==> src/rtl/cond_wb_unit.sv <==
// Condition evaluation, NZCV flag register, strobe gating and two-beat long-multiply write-back.
// Optional FLAG_FWD_EN: CondSample evaluates Cond against the forwarded next-state flags.
module cond_wb_unit #(
    parameter int WIDTH  = 32,
    parameter int ADDR_W = 4
) (
    input  logic              clk,
    input  logic              reset,
    input  logic [3:0]        Cond,
    input  logic [3:0]        ALUFlags,
    input  logic [1:0]        FlagW,
    input  logic              CondSample,
    input  logic              PCS,
    input  logic              RegW,
    input  logic              MemW,
    input  logic              NoWrite,
    output logic              PCWrite,
    output logic              RegWrite,
    output logic              MemWrite,
    output logic [3:0]        Flags,
    output logic              CondEx,
    input  logic              LongWB,
    input  logic [WIDTH-1:0]  Result,
    input  logic [WIDTH-1:0]  Result2,
    input  logic [ADDR_W-1:0] RdLo,
    input  logic [ADDR_W-1:0] RdHi,
    output logic              wb_valid,
    input  logic              wb_ready,
    output logic [ADDR_W-1:0] wb_addr,
    output logic [WIDTH-1:0]  wb_data,
    output logic              busy
);

    typedef enum logic [1:0] {S_IDLE, S_LO, S_HI} state_t;

    state_t            state, state_next;
    logic [3:0]        flags_next;
    logic [3:0]        eval_flags;
    logic [WIDTH-1:0]  lo_word, hi_word;
    logic [ADDR_W-1:0] rd_lo, rd_hi;
    logic              start_long;

    // Flags are {N,Z,C,V}; encoding 4'hF is "never".
    function automatic logic cond_met(input logic [3:0] c, input logic [3:0] f);
        logic n, z, cf, v;
        {n, z, cf, v} = f;
        case (c)
            4'h0:    cond_met = z;
            4'h1:    cond_met = !z;
            4'h2:    cond_met = cf;
            4'h3:    cond_met = !cf;
            4'h4:    cond_met = n;
            4'h5:    cond_met = !n;
            4'h6:    cond_met = v;
            4'h7:    cond_met = !v;
            4'h8:    cond_met = cf && !z;
            4'h9:    cond_met = !cf || z;
            4'hA:    cond_met = (n == v);
            4'hB:    cond_met = (n != v);
            4'hC:    cond_met = !z && (n == v);
            4'hD:    cond_met = z || (n != v);
            4'hE:    cond_met = 1'b1;
            default: cond_met = 1'b0;
        endcase
    endfunction

    always_comb begin
        flags_next = Flags;
        if (CondEx && FlagW[1]) flags_next[3:2] = ALUFlags[3:2];
        if (CondEx && FlagW[0]) flags_next[1:0] = ALUFlags[1:0];
    end

`ifdef FLAG_FWD_EN
    assign eval_flags = flags_next;
`else
    assign eval_flags = Flags;
`endif

    // NOTE: sequential state uses non-blocking (<=) so every register samples pre-edge values.
    always_ff @(posedge clk or negedge reset) begin
        if (!reset) begin
            Flags  <= 4'b0000;
            CondEx <= 1'b0;
        end else begin
            Flags <= flags_next;
            if (CondSample) CondEx <= cond_met(Cond, eval_flags);
        end
    end

    assign PCWrite  = PCS && CondEx;
    assign RegWrite = RegW && CondEx && !NoWrite;
    assign MemWrite = MemW && CondEx;

    assign start_long = (state == S_IDLE) && LongWB && CondEx;

    // NOTE: the capture registers are ordinary flops, not a memory array, so resetting them is cheap.
    always_ff @(posedge clk or negedge reset) begin
        if (!reset) begin
            state   <= S_IDLE;
            lo_word <= '0;
            hi_word <= '0;
            rd_lo   <= '0;
            rd_hi   <= '0;
        end else begin
            state <= state_next;
            if (start_long) begin
                lo_word <= Result;
                hi_word <= Result2;
                rd_lo   <= RdLo;
                rd_hi   <= RdHi;
            end
        end
    end

    // NOTE: every output of this block gets a default first, so no path can infer a latch.
    always_comb begin
        state_next = state;
        wb_valid   = 1'b0;
        wb_addr    = '0;
        wb_data    = '0;
        case (state)
            S_IDLE: if (start_long) state_next = S_LO;
            S_LO: begin
                wb_valid = 1'b1;
                wb_addr  = rd_lo;
                wb_data  = lo_word;
                if (wb_ready) state_next = S_HI;
            end
            S_HI: begin
                wb_valid = 1'b1;
                wb_addr  = rd_hi;
                wb_data  = hi_word;
                if (wb_ready) state_next = S_IDLE;
            end
            default: state_next = S_IDLE;
        endcase
    end

    assign busy = (state != S_IDLE);

endmodule

==> config.mk <==
export PLATFORM = asap7
export DESIGN_NAME = cond_wb_unit
export DESIGN_NICKNAME = d
export VERILOG_FILES = /design/src/rtl/cond_wb_unit.sv
export SDC_FILE = /design/constraint.sdc
export NUM_CORES = 1
export LEC_CHECK = 0
export BUFFER_PORTS_ARGS = -buffer_cell BUFx2_ASAP7_75t_R
export CAP_MARGIN = 15
export CORE_AREA = 1 1 12.1 12.3
export CORNER = WC
export DETAILED_ROUTE_END_ITERATION = 8
export DIE_AREA = 0 0 13.1 13.3
export GPL_TIMING_DRIVEN = 0
export PLACE_DENSITY = 0.86
export SYNTH_ARGS = -nofsm -noshare
export SYNTH_HDL_FRONTEND = slang
export SYNTH_SLANG_ARGS = --single-unit
export TNS_END_PERCENT = 5
==> constraint.sdc <==
# times in ps, capacitances in fF
create_clock -name clk -period 390 [get_ports clk]
set_input_delay 117 -clock clk [delete_from_list [all_inputs] [get_ports clk]]
set_output_delay 117 -clock clk [all_outputs]
set_load 10 [all_outputs]
# Word-level counts from Yosys, hierarchy flattened
# Index checks and enable logic that the tools add are counted.
dict set report word_totals {
  mem_count 0
  output_inout_bits 46
  rom_bits 0
  wordCells 59
  latchBits 0
  regBits 79
  ramBits 0
}
dict set report classes {
  eq_ne 21
  shift 0
  n_reduce_logical 22
  n_div 0
  n_bitwise 0
  n_mux 8
  order_cmp 0
  n_mul 0
  add_sub_neg 0
}
# operator count
set ops {}
lappend ops {{$pmux 32 s2} 1}
lappend ops {{$eq 4x4->1 const B} 7}
lappend ops {{$eq 4x3->1 const B} 4}
lappend ops {{$pmux 1 s15} 1}
lappend ops {{$logic_and 1x1->1} 10}
lappend ops {{$eq 4x2->1 const B} 2}
lappend ops {{$pmux 4 s2} 1}
lappend ops {{$mux 2} 3}
lappend ops {{$ne 2x2->1 const B} 3}
lappend ops {{$pmux 2 s3} 1}
lappend ops {{$logic_not 1->1} 5}
lappend ops {{$eq 4x1->1 const B} 1}
lappend ops {{$logic_not 4->1} 1}
lappend ops {{$reduce_and 3->1} 1}
lappend ops {{$eq 2x1->1 const B} 1}
lappend ops {{$eq 2x2->1 const B} 1}
lappend ops {{$logic_not 2->1} 1}
lappend ops {{$logic_or 1x1->1} 2}
lappend ops {{$reduce_bool 2->1} 1}
lappend ops {{$reduce_or 2->1} 1}
lappend ops {{$eq 1x1->1} 1}
lappend ops {{$mux 1} 1}
lappend ops {{$ne 1x1->1} 1}

# Longest topological paths before layout
# Gate-level depths: netlist of run 1.
dict set report depth {
  word_depth 5
  mapped_depth 6
  mapped_depth_nobuf 5
}

# Worst setup path after synthesis of run 1
# No wires, ideal clock.
dict set report synth_path {
  kind {register to output}
  from {register state[0]}
  to {output port wb_data[10]}
  t_arrival_ps 340.9
  stages_incl_launch_ff 5
  slack_ps -67.9
  required_time_ps 273.0
  cell_sequence {DFFASRHQNx1 -> OR2x2 -> BUFx3 -> BUFx3 -> OAI22x1}
}
dict set report synth_between {
  elab_chain_len 2
  word_cells_on_any_way 3
  cone_classes {eq/ne: 2; mux: 1}
}
# element line
set synth_lines {}
lappend synth_lines {{start, declared} 36} ;# state_t state, state_next;
lappend synth_lines {{start signal, assigned} 105} ;# state <= state_next;
lappend synth_lines {{$eq 2x2->1 / $eq 2x1->1 (equally long branches)} 121} ;# case (state)
lappend synth_lines {{$pmux 32 s2 *} 121}
lappend synth_lines {{end, declared} 30} ;# output logic [WIDTH-1:0] wb_data,
# Mark *: on every way between the ends. The rest lies on a longest branch, timed or not.

# Worst setup path in the final report of run 1
dict set report layout_path {
  from {register state[0]}
  to {output port wb_data[20]}
}
# The elaborated chain is that of the path after synthesis.

==> results of run 1 <==
## worst reg2reg max path: stages, from the launching register on
cell	delay (ps)
DFFASRHQNx1	105
BUFx3	43
AND4x2	63
BUFx12f	37
BUFx12f	37
BUFx12f	32
AO21x2	35
## cells in the final DEF, fill, tap and decap left out, types with 3 or more instances in the layout
cell and n:
AND2x2 5, AND3x1 3, AO21x1 33, AO21x2 49, BUFx12f 9, BUFx2 95
BUFx3 8, BUFx4 10, BUFx6f 59, DFFASRHQNx1 79, INVx1 8, INVx2 3
NAND2x1 6, NOR2x1 78, OA211x2 3, OAI22x1 36, OR3x1 4, TIEHIx1 79
## path summary, 6_finish.rpt
| check | from | endpoint | slack (ps) | depth (start not counted) |
|---|---|---|---|---|
| setup / recovery | state[0] | wb_data[20] | -139 | 5 |
| min in group clk | Result2[26] | hi_word[26] | 51 | 2 |
| hold / removal | reset | lo_word[26] | 15 | 1 |
| hold reg to reg | CondEx | CondEx | 100 | 1 |
| setup reg to reg | state[0] | hi_word[12] | 9 | 6 |
| max in group asynchronous | reset | lo_word[9] | 254 | 3 |
## metal layers
layer / vias to the layer above / wire length [microns] / GRT usage [%]
M7: - / 0 / 0
M3: 337 / 638 / 17.8
M6: 0 / 0 / 0
M1: 1569 / - / -
M4: 96 / 158 / 2.80
M5: 0 / 97 / 5.02
M2: 2256 / 416 / 19.3
## power by group through the flow
| stage | logic, mW | clock network, mW | registers (mW) |
|---|---|---|---|
| 2_1_floorplan | 0.516 | 0 | 0.393 |
| 3_3_place_gp | 0.608 | 0 | 0.400 |
| 3_5_place_dp | 0.615 | 0 | 0.402 |
| 4_1_cts | 0.691 | 0.117 | 0.398 |
| 5_1_grt | 0.734 | 0.124 | 0.403 |
| 6_report | 0.711 | 0.115 | 0.398 |
## state kept, by name, summed over array words and instances (netlist names)
signal	flops
CondEx	1
Flags	4
hi_word	32
lo_word	32
rd_hi	4
rd_lo	4
state	2
## metrics by stage
stage / TNS (ps) / setup slack, ps / instance area, sq um / instances / hold WS [ps]
2_1_floorplan: -1228 / -39.7 / 61.8 / 424 / 88.8
3_3_place_gp: -2491 / -79.4 / 73.9 / 639 / 100
3_5_place_dp: -2623 / -83.3 / 74.6 / 641 / 101
4_1_cts: -5365 / -150 / 79.7 / 660 / 11.8
5_1_grt: -5906 / -157 / 80.8 / 669 / 5.89
6_report: -5128 / -139 / 80.8 / 669 / 14.7
## kinds of logic after synthesis
group | synth area share [%]
other cells | 0.0756
compound gates | 24.3
flops | 51.8
simple gates | 15.3
buf+inv | 7.94
xor+xnor | 0.580
## area by class of cell
| cell class | instances | area (sq um) | share of cell area [%] |
|---|---|---|---|
| multi-input combinational | 228 | 23.3 | 28.8 |
| sequential | 79 | 29.9 | 37.1 |
| buffer | 26 | 4.64 | 5.74 |
| clock inverter | 2 | 0.160 | 0.199 |
| inverter | 12 | 0.627 | 0.776 |
| tie | 79 | 3.46 | 4.28 |
| clock buffer | 13 | 1.47 | 1.82 |
| timing repair buffer | 148 | 14.8 | 18.3 |
| tap | 82 | 2.39 | 2.96 |
## timing repair
action                     in CTS  in global routing
gates resized for setup       134                 11
hold buffers                    0                  0
pin swaps                       3                 13
cloned                          1                  1
setup buffers                   3                  8
setup endpoints to repair      46                 46
==> metrics.md, run 1 <==
| Metric | Value |
|---|---|
| Outcome | `complete, but fails checks` |
| Violated checks | `setup timing` |
| Avg WL per Cell | `1.96 microns` |
| Avg Inst Size Synth | `0.167 sq um` |
| Worst path top cell family by delay | `buffers and inverters` |
| Hold Fails Final Rpt | `0` |
| Crit path time final | `529 ps` |
| Delay of the slowest critical-path stage | `111 ps` |
| Area leader, netlist | `DFFASRHQNx1` |
| Share of layout cells above drive strength 1 | `43.8%` |
| Iteration-0 DRC Markers | `114` |
| Netlist Area Pre-Place | `57.8 sq um` |
| HPWL Detailed | `967 microns` |
| Slew at the pin with the worst max-slew slack | `84.9 ps` |
| FP Rows | `41` |
| # clock sinks | `79` |
| FFs w/ async S/R, synth | `100%` |
| Arr. time, crit path | `412 ps` |
| Vias in the first global route | `4,141` |
| Die Y-Extent | `13.3 microns` |
| Fin nets | `674` |
| Post-synth cell types | `27` |
| Antenna cells | `0` |
| Die span in x | `13.1 microns` |
| CTS Buf Count | `9` |
| Critical Path RT | `273 ps` |
| CTS root buffer | `BUFx4` |
| Total Power | `1.22 mW` |
| CTS HTree Levels | `3` |
| Clock tree buffer depth | `2` |
| Layout fillers | `582` |
| Crit Path Max Fanout | `10` |
| Post-synthesis cell count | `346` |
| Antenna-violating nets left | `0` |
| Top cell by count, worst path | `BUFx6f` |
| Switching Share | `42.9%` |
| Max-slew violations | `0` |
| Hold Crit Class | `in -> async` |
| Slew headroom | `73.5%` |
| CTS tree | `built` |
| Pint | `0.698 mW` |
| Gate power share | `58.1%` |
| Die area | `174 sq um` |
| Clock power frac | `9.4%` |
| GR Util All Layers | `9.05%` |
| Final wirelength | `1310 microns` |
| Sequential share of the synthesized area | `51.8%` |
| Setup WS post-layout | `-139 ps` |
| CTS clk-pin slew, worst paths | `36 ps` |
| Setup crit end kind | `primary output` |
| Routability-driven placement congestion ratio | `0.549` |
| WS Path Type | `reg -> out` |
| Clk Latency, worst-skew pair | `92 ps` |
| Final setup viols | `46` |
| Grt total ovfl | `0` |
| Synth top area cells | `DFFASRHQNx1 52%, NOR2x1 12%, OAI22x1 9.1%, AO21x2 8.6%, AO21x1 5.0%` |
| I/O pin count | `137` |
| Via density | `6.36` |
| Pre-Repair DR Iteration Count | `6` |
| RSZ-0062 raised after global routing | `true` |
| VDD IR max | `8780 uV` |
| Main synth FF type | `DFFASRHQNx1` |
| Ys Warns | `1` |
| Worst setup SP type | `flip-flop` |
| Commonest cells in the netlist | `79 x DFFASRHQNx1, 78 x NOR2x1, 49 x AO21x2, 36 x OAI22x1, 33 x AO21x1` |
| Fmax | `1890 MHz` |
| Synthesis-to-layout area growth | `39.7%` |
| Port Buffers | `133` |
| #FFs+latches synth | `79` |
| Largest net degree at the start of global routing | `41` |
| Seq pwr share | `32.5%` |
| Leak Pwr | `971 nW` |
| Fin crit share | `136%` |
| Crit-path cells | `BUFx3, NAND2x2, BUFx6f, OAI22x1, BUFx6f` |
| Number of remaining DRC errors | `0` |
| Switching power total | `0.525 mW` |
| CP max stage cell | `DFFASRHQNx1` |
| Yosys top cell area share | `51.8%` |
| Initial Util | `47.2%` |
| Core area | `123 sq um` |
| Max_cap viols | `0` |
| Clock Skew | `6.85 ps` |
| Power Dens Cells | `15,200 nW/um^2` |
| First-pass GRT wire length | `2000 microns` |
| Worst path buffer plus inverter count | `3` |
| Most common cell in the netlist | `DFFASRHQNx1` |
| Via count | `4,258` |
| Utilization after layout | `65.9%` |
(Power assumes the default switching activity.)
==> run 2, diff against run 1 <==
--- a/config.mk
+++ b/config.mk
@@ -12,7 +12,8 @@
 export DETAILED_ROUTE_END_ITERATION = 8
 export DIE_AREA = 0 0 13.1 13.3
 export GPL_TIMING_DRIVEN = 0
-export PLACE_DENSITY = 0.86
+export PLACE_DENSITY = 0.78
+export SKIP_CTS_REPAIR_TIMING = 1
 export SYNTH_ARGS = -nofsm -noshare
 export SYNTH_HDL_FRONTEND = slang
 export SYNTH_SLANG_ARGS = --single-unit
==> run 2 against run 1 <==
  * The run still ends with setup timing unresolved
  * Count of clock-buffer cells in the layout is 2 lower
  * Core utilization up 0.25 points
  * Critical path depth grew 1
  * Final area rose by 0.38%
  * Via count up 0.89%
  * Critical path type unchanged
  * Largest power group unchanged
==> metrics.md, run 2 (synthesized netlist as in run 1, its figures left out) <==
| Metric | Value |
|---|---|
| Max_cap viols | `0 (unchanged)` |
| CTS tree | `built` |
| Clock tree buffer depth | `2 (unchanged)` |
| Die Y-Extent | `13.3 microns (unchanged)` |
| Slew headroom | `74.3% (+0.80 points)` |
| First-pass GRT wire length | `2010 microns (+0.45%)` |
| M3 WL | `634 microns (-0.63%)` |
| I/O pin count | `137 (unchanged)` |
| Worst r2r src | `CondEx` |
| Grt total ovfl | `0 (unchanged)` |
| Slew at the pin with the worst max-slew slack | `82.3 ps (-2.56 ps)` |
| Hold Fails Final Rpt | `0 (unchanged)` |
| Via count | `4,296 (+0.89%)` |
| Crit Path Max Fanout | `7 (-3)` |
| Crit-path cells | `INVx2, OR2x2, BUFx6f, BUFx6f, OAI22x1, BUFx6f` |
| Routability-driven placement congestion ratio | `0.521 (-5.1%)` |
| Outcome | `complete, but fails checks` |
| Most frequent cells in the layout | `89 x BUFx2, 79 x DFFASRHQNx1, 79 x TIEHIx1, 78 x NOR2x1, 62 x BUFx6f` |
| Worst setup SP type | `flip-flop` |
| Core area | `123 sq um (unchanged)` |
| Number of remaining DRC errors | `0 (unchanged)` |
| Hold Crit Class | `in -> async` |
| Reg2reg end | `lo_word[9]` |
| Clock Skew | `6.06 ps (-0.797 ps)` |
| Total Power | `1.23 mW (+0.17%)` |
| Critical Path RT | `273 ps (about the same)` |
| Setup WS post-layout | `-139 ps (+0.0100 ps)` |
| # clock sinks | `79 (unchanged)` |
| Final setup viols | `46 (unchanged)` |
| CP max stage cell | `DFFASRHQNx1` |
| Layout fillers | `629 (+8.1%)` |
| Iteration-0 DRC Markers | `100 (-12%)` |
| Max-slew violations | `0 (unchanged)` |
| R2R setup slack | `9 ps (about the same)` |
| Setup crit end kind | `primary output` |
| Antenna cells | `0 (unchanged)` |
| Crit path time final | `529 ps (-0.0100 ps)` |
| Most common cell after layout, fill and taps aside | `BUFx2` |
| Antenna-violating nets left | `0 (unchanged)` |
| Violated checks | `setup timing` |
| Die area | `174 sq um (unchanged)` |
| Fin nets | `675 (+0.15%)` |
| Utilization after layout | `66.2% (+0.25 points)` |
| WS Path Type | `reg -> out` |
| RSZ-0062 raised after global routing | `true` |
| Fin crit share | `136% (about the same)` |
| Largest net degree at the start of global routing | `41 (unchanged)` |
| HPWL Detailed | `955 microns (-1.2%)` |
| Via density | `6.40 (+0.59%)` |
| Leak Pwr | `978 nW (+0.71%)` |
| Dpl cell area | `74.6 sq um (unchanged)` |
| Share of layout cells above drive strength 1 | `43.8% (about the same)` |
| Fmax | `1890 MHz (about the same)` |
| Power Dens Cells | `15,100 nW/um^2 (-0.21%)` |
| VDD IR max | `9690 uV (+10%)` |
| Pre-Repair DR Iteration Count | `4 (-2)` |
| Top cell by count, worst path | `BUFx6f` |
| Avg WL per Cell | `1.97 microns (+0.46%)` |
| Largest regs | `hi_word (32), lo_word (32)` |
| Delay of the slowest critical-path stage | `108 ps (-3 ps)` |
| CTS Buf Count | `9 (unchanged)` |
| Die span in x | `13.1 microns (unchanged)` |
| CTS root buffer | `BUFx4` |
| GR Util All Layers | `9.18% (+0.13 points)` |
| Fin area | `81.1 sq um (+0.38%)` |
| FP Rows | `41 (unchanged)` |
| Final wirelength | `1320 microns (+0.76%)` |
| Vias in the first global route | `4,220 (+1.9%)` |
| Initial Util | `47.2% (unchanged)` |
| Reg2Reg Depth | `6 (unchanged)` |
| Synthesis-to-layout area growth | `40.2%` |
| CTS HTree Levels | `3 (unchanged)` |
| Port Buffers | `133 (unchanged)` |
| FF+latch area | `29.9 sq um (unchanged)` |
| CTS clk-pin slew, worst paths | `39 ps (+3 ps)` |
| Final TNS setup | `-4993 ps (+136 ps)` |
| Wire length on M2 | `459 microns (+10%)` |
| Clk Latency, worst-skew pair | `92 ps (about the same)` |
| Arr. time, crit path | `412 ps (about the same)` |
| Highest Signal Layer | `M5` |
| M4 wire len | `131 microns (-17%)` |
| Multi-input logic area | `23.4 sq um (+0.63%)` |
[run 2: changes by cell type in the layout (fill, tap and decap cells not counted), sizes merged]
cell,delta
NAND2,+1
BUF,-2
INV,+3
[run 2: worst max path at each step]
stage                     slack (ps)           to  cells past startpoint     start
after global placement           -82  wb_data[29]                      4  state[0]
after CTS                       -194  wb_data[29]                      4  state[0]
after detailed placement         -87  wb_data[29]                      4  state[0]
after floorplan                  -40  wb_data[10]                      4  state[0]
after global routing            -157  wb_data[15]                      6  state[1]
final                           -139  wb_data[10]                      6  state[1]
[run 2: layout make-up]
type / instances / share of cell area (%)
clock buffers: 11 / 1.44
clock inverters: 5 / 0.486
well taps: 82 / 2.95
plain buffers: 26 / 5.72
tie cells: 79 / 4.26
flip-flops and latches: 79 / 36.9
multi-input cells: 229 / 28.9
inverters: 12 / 0.755
repair buffers: 148 / 18.5
[run 2: critical path: cells and delay by family, from the launching register on]
family | cells | cell delay (ps)
compound gates | 1 | 25
buf+inv | 4 | 139
flops | 1 | 108
simple gates | 1 | 44
[run 2: routing by layer]
| layer | vias to the layer above | global-route usage (%) |
|---|---|---|
| M1 | 1573 | - |
| M5 | 0 | 5.18 |
| M2 | 2325 | 20.2 |
| M7 | - | 0 |
| M6 | 0 | 0 |
| M3 | 302 | 17.4 |
| M4 | 96 | 2.97 |
[run 2: through the flow]
step	std cells	worst slack (ps)	hold WS [ps]
6_report	671	-139	16.9
5_1_grt	671	-157	8.66
4_1_cts	657	-194	15.2
3_5_place_dp	641	-86.8	103
3_3_place_gp	639	-82.2	101
2_1_floorplan	424	-39.7	88.8
[run 2: report_power, final]
part	switching, mW	internal (mW)
sequential	0.0829	0.313
clock	0.0648	0.0457
combinational	0.384	0.334
==> run 3, diff against run 2 <==
--- a/config.mk
+++ b/config.mk
@@ -12,7 +12,7 @@
 export DETAILED_ROUTE_END_ITERATION = 8
 export DIE_AREA = 0 0 13.1 13.3
 export GPL_TIMING_DRIVEN = 0
-export PLACE_DENSITY = 0.78
+export PLACE_DENSITY = 0.84
 export SKIP_CTS_REPAIR_TIMING = 1
 export SYNTH_ARGS = -nofsm -noshare
 export SYNTH_HDL_FRONTEND = slang
==> run 3 against run 2 <==
  * The run still ends with setup timing unresolved
  * Global-route usage down 0.24 points
  * Combinational power barely moved
  * Non-clock buffer count up 1
  * Sequential power about the same
  * Total power increased by 1.1%
==> metrics.md, run 3 (synthesized netlist as in run 1, its figures left out) <==
| Metric | Value |
|---|---|
| Power Dens Cells | `15,200 nW/um^2 (+0.77%)` |
| Clock power frac | `9.8% (+0.8 points)` |
| Antenna cells | `0 (unchanged)` |
| # clock sinks | `79 (unchanged)` |
| Global routing usage on M4 | `2.85% (-0.12 points)` |
| Clock Skew | `7.75 ps (+1.69 ps)` |
| GR Util All Layers | `8.94% (-0.24 points)` |
| Dpl cell area | `74.6 sq um (unchanged)` |
| Arr. time, crit path | `416 ps (+4 ps)` |
| CTS root buffer | `BUFx4` |
| Final TNS setup | `-5321 ps (-328 ps)` |
| Switching power total | `0.540 mW (+1.6%)` |
| Grt total ovfl | `0 (unchanged)` |
| Largest regs | `hi_word (32), lo_word (32)` |
| HPWL Detailed | `955 microns (about the same)` |
| CTS Buf Count | `9 (unchanged)` |
| Die span in x | `13.1 microns (unchanged)` |
| Share of layout cells above drive strength 1 | `44.1% (+0.26 points)` |
| Worst setup SP type | `flip-flop` |
| Number of remaining DRC errors | `0 (unchanged)` |
| Slew headroom | `72.8% (-1.5 points)` |
| CTS HTree Levels | `3 (unchanged)` |
| Most frequent cells in the layout | `88 x BUFx2, 79 x DFFASRHQNx1, 79 x TIEHIx1, 78 x NOR2x1, 62 x BUFx6f` |
| Critical Path RT | `273 ps (about the same)` |
| Most common cell after layout, fill and taps aside | `BUFx2` |
| Die area | `174 sq um (unchanged)` |
| Gate power share | `58.1% (-0.5 points)` |
| Max_cap viols | `0 (unchanged)` |
| CP max stage cell | `DFFASRHQNx1` |
| Crit path from | `state[1]` |
| Final wirelength | `1320 microns (unchanged)` |
| Clock tree buffer depth | `2 (unchanged)` |
| Setup crit end kind | `primary output` |
| Hold Fails Final Rpt | `0 (unchanged)` |
| Reg2Reg Depth | `6 (unchanged)` |
| Via count | `4,300 (+0.093%)` |
| R2R setup slack | `7 ps (-2 ps)` |
| FP Rows | `41 (unchanged)` |
| Fin nets | `676 (+0.15%)` |
| VDD IR max | `9820 uV (+1.4%)` |
| Antenna-violating nets left | `0 (unchanged)` |
| Delay of the slowest critical-path stage | `109 ps (about the same)` |
| Leak Pwr | `985 nW (+0.77%)` |
| CTS tree | `built` |
| Switching Share | `43.6% (+0.22 points)` |
| Top cell by count, worst path | `BUFx6f` |
| GRT M2 Usage | `18.9% (-1.3 points)` |
| Fin crit share | `137% (+1.1 points)` |
| Hold Crit Class | `in -> async` |
| Die Y-Extent | `13.3 microns (unchanged)` |
| Final setup viols | `46 (unchanged)` |
| CP Capture Point | `wb_data[13]` |
| Crit path time final | `533 ps (+4.23 ps)` |
| Worst path top cell family by delay | `buffers and inverters` |
| Utilization after layout | `66.4% (+0.23 points)` |
| Seq pwr share | `32.0% (-0.3 points)` |
| Routability-driven placement congestion ratio | `0.544 (+4.5%)` |
| Core area | `123 sq um (unchanged)` |
| Slew at the pin with the worst max-slew slack | `87.2 ps (+4.82 ps)` |
| I/O pin count | `137 (unchanged)` |
| Outcome | `complete, but fails checks` |
| Setup WS post-layout | `-143 ps (-4.23 ps)` |
| Iteration-0 DRC Markers | `77 (-23%)` |
| WS Path Type | `reg -> out` |
| Port Buffers | `133 (unchanged)` |
| Vias in the first global route | `4,226 (+0.14%)` |
| Initial Util | `47.2% (unchanged)` |
| RSZ-0062 raised after global routing | `true` |
| Reg2reg end | `hi_word[12]` |
| Synthesis-to-layout area growth | `40.7%` |
| First-pass GRT wire length | `1990 microns (-0.90%)` |
| Avg WL per Cell | `1.97 microns (-0.15%)` |
| Worst path buffer plus inverter count | `4 (unchanged)` |
| Max-slew violations | `0 (unchanged)` |
| Clk Latency, worst-skew pair | `95 ps (+3 ps)` |
| Largest net degree at the start of global routing | `41 (unchanged)` |
| CTS clk-pin slew, worst paths | `43 ps (+4 ps)` |
| Pint | `0.698 mW (+0.72%)` |
| Fmax | `1880 MHz (-0.79%)` |
| Total stage count of the critical path | `6 (unchanged)` |
| Via density | `6.40 (about the same)` |
| Pre-Repair DR Iteration Count | `4 (unchanged)` |
| Worst r2r src | `CondEx` |
| Fin area | `81.4 sq um (+0.34%)` |
| Violated checks | `setup timing` |
| Crit-path cells | `INVx2, OR2x2, BUFx6f, BUFx12f, OAI22x1, BUFx6f` |
| Most Crowded Layer GR | `M2` |
| GRT M3 Usage | `17.4% (unchanged)` |
| Crit Path Max Fanout | `10 (+3)` |
## run 3: worst min-delay path by stage
stage / start / endpoint / slack [ps] / cells past startpoint
after CTS: reset / lo_word[28] / 11 / 1
after floorplan: reset / CondEx / 89 / 0
final: reset / lo_word[28] / 14 / 1
after global routing: reset / lo_word[28] / 7 / 1
after global placement: CondEx / CondEx / 100 / 1
after detailed placement: CondEx / CondEx / 101 / 1
## run 3: routing by layer
metal	wire length, microns	up-vias
M6	0	0
M4	144	92
M3	635	302
M5	99	0
M7	0	-
M1	-	1575
M2	441	2331
## run 3: power groups by stage
stage,Clock [mW],Sequential [mW],Combinational (mW)
floorplan,0,0.393,0.516
global placement,0,0.401,0.608
detailed placement,0,0.402,0.615
CTS,0.124,0.397,0.616
global route,0.129,0.403,0.744
finish,0.122,0.397,0.721
## run 3: layout make-up
| class | instances | area [sq um] |
|---|---|---|
| Tap cell | 82 | 2.39 |
| Inverter | 12 | 0.627 |
| Multi-Input combinational cell | 229 | 23.4 |
| Clock inverter | 6 | 0.642 |
| Buffer | 26 | 4.64 |
| Clock buffer | 10 | 1.12 |
| Timing Repair Buffer | 149 | 15.1 |
| Tie cell | 79 | 3.46 |
| Sequential cell | 79 | 29.9 |
| Fill cell | 592 | 41.2 |
## run 3: per-stage QoR
step | hold WS (ps) | power, mW | worst slack [ps] | cells
6_report | 13.6 | 1.24 | -143 | 672
5_1_grt | 6.85 | 1.28 | -156 | 672
4_1_cts | 10.8 | 1.14 | -193 | 657
3_5_place_dp | 101 | 1.02 | -82.7 | 641
3_3_place_gp | 100 | 1.01 | -79.2 | 639
2_1_floorplan | 88.8 | 0.909 | -39.7 | 424
## run 3: worst reg2reg max path: stages (launching register included)
cell and delay (ps):
DFFASRHQNx1 123, INVx5 27, AND4x2 62, BUFx12f 35, BUFx12f 39, BUFx12f 37
AO21x2 32
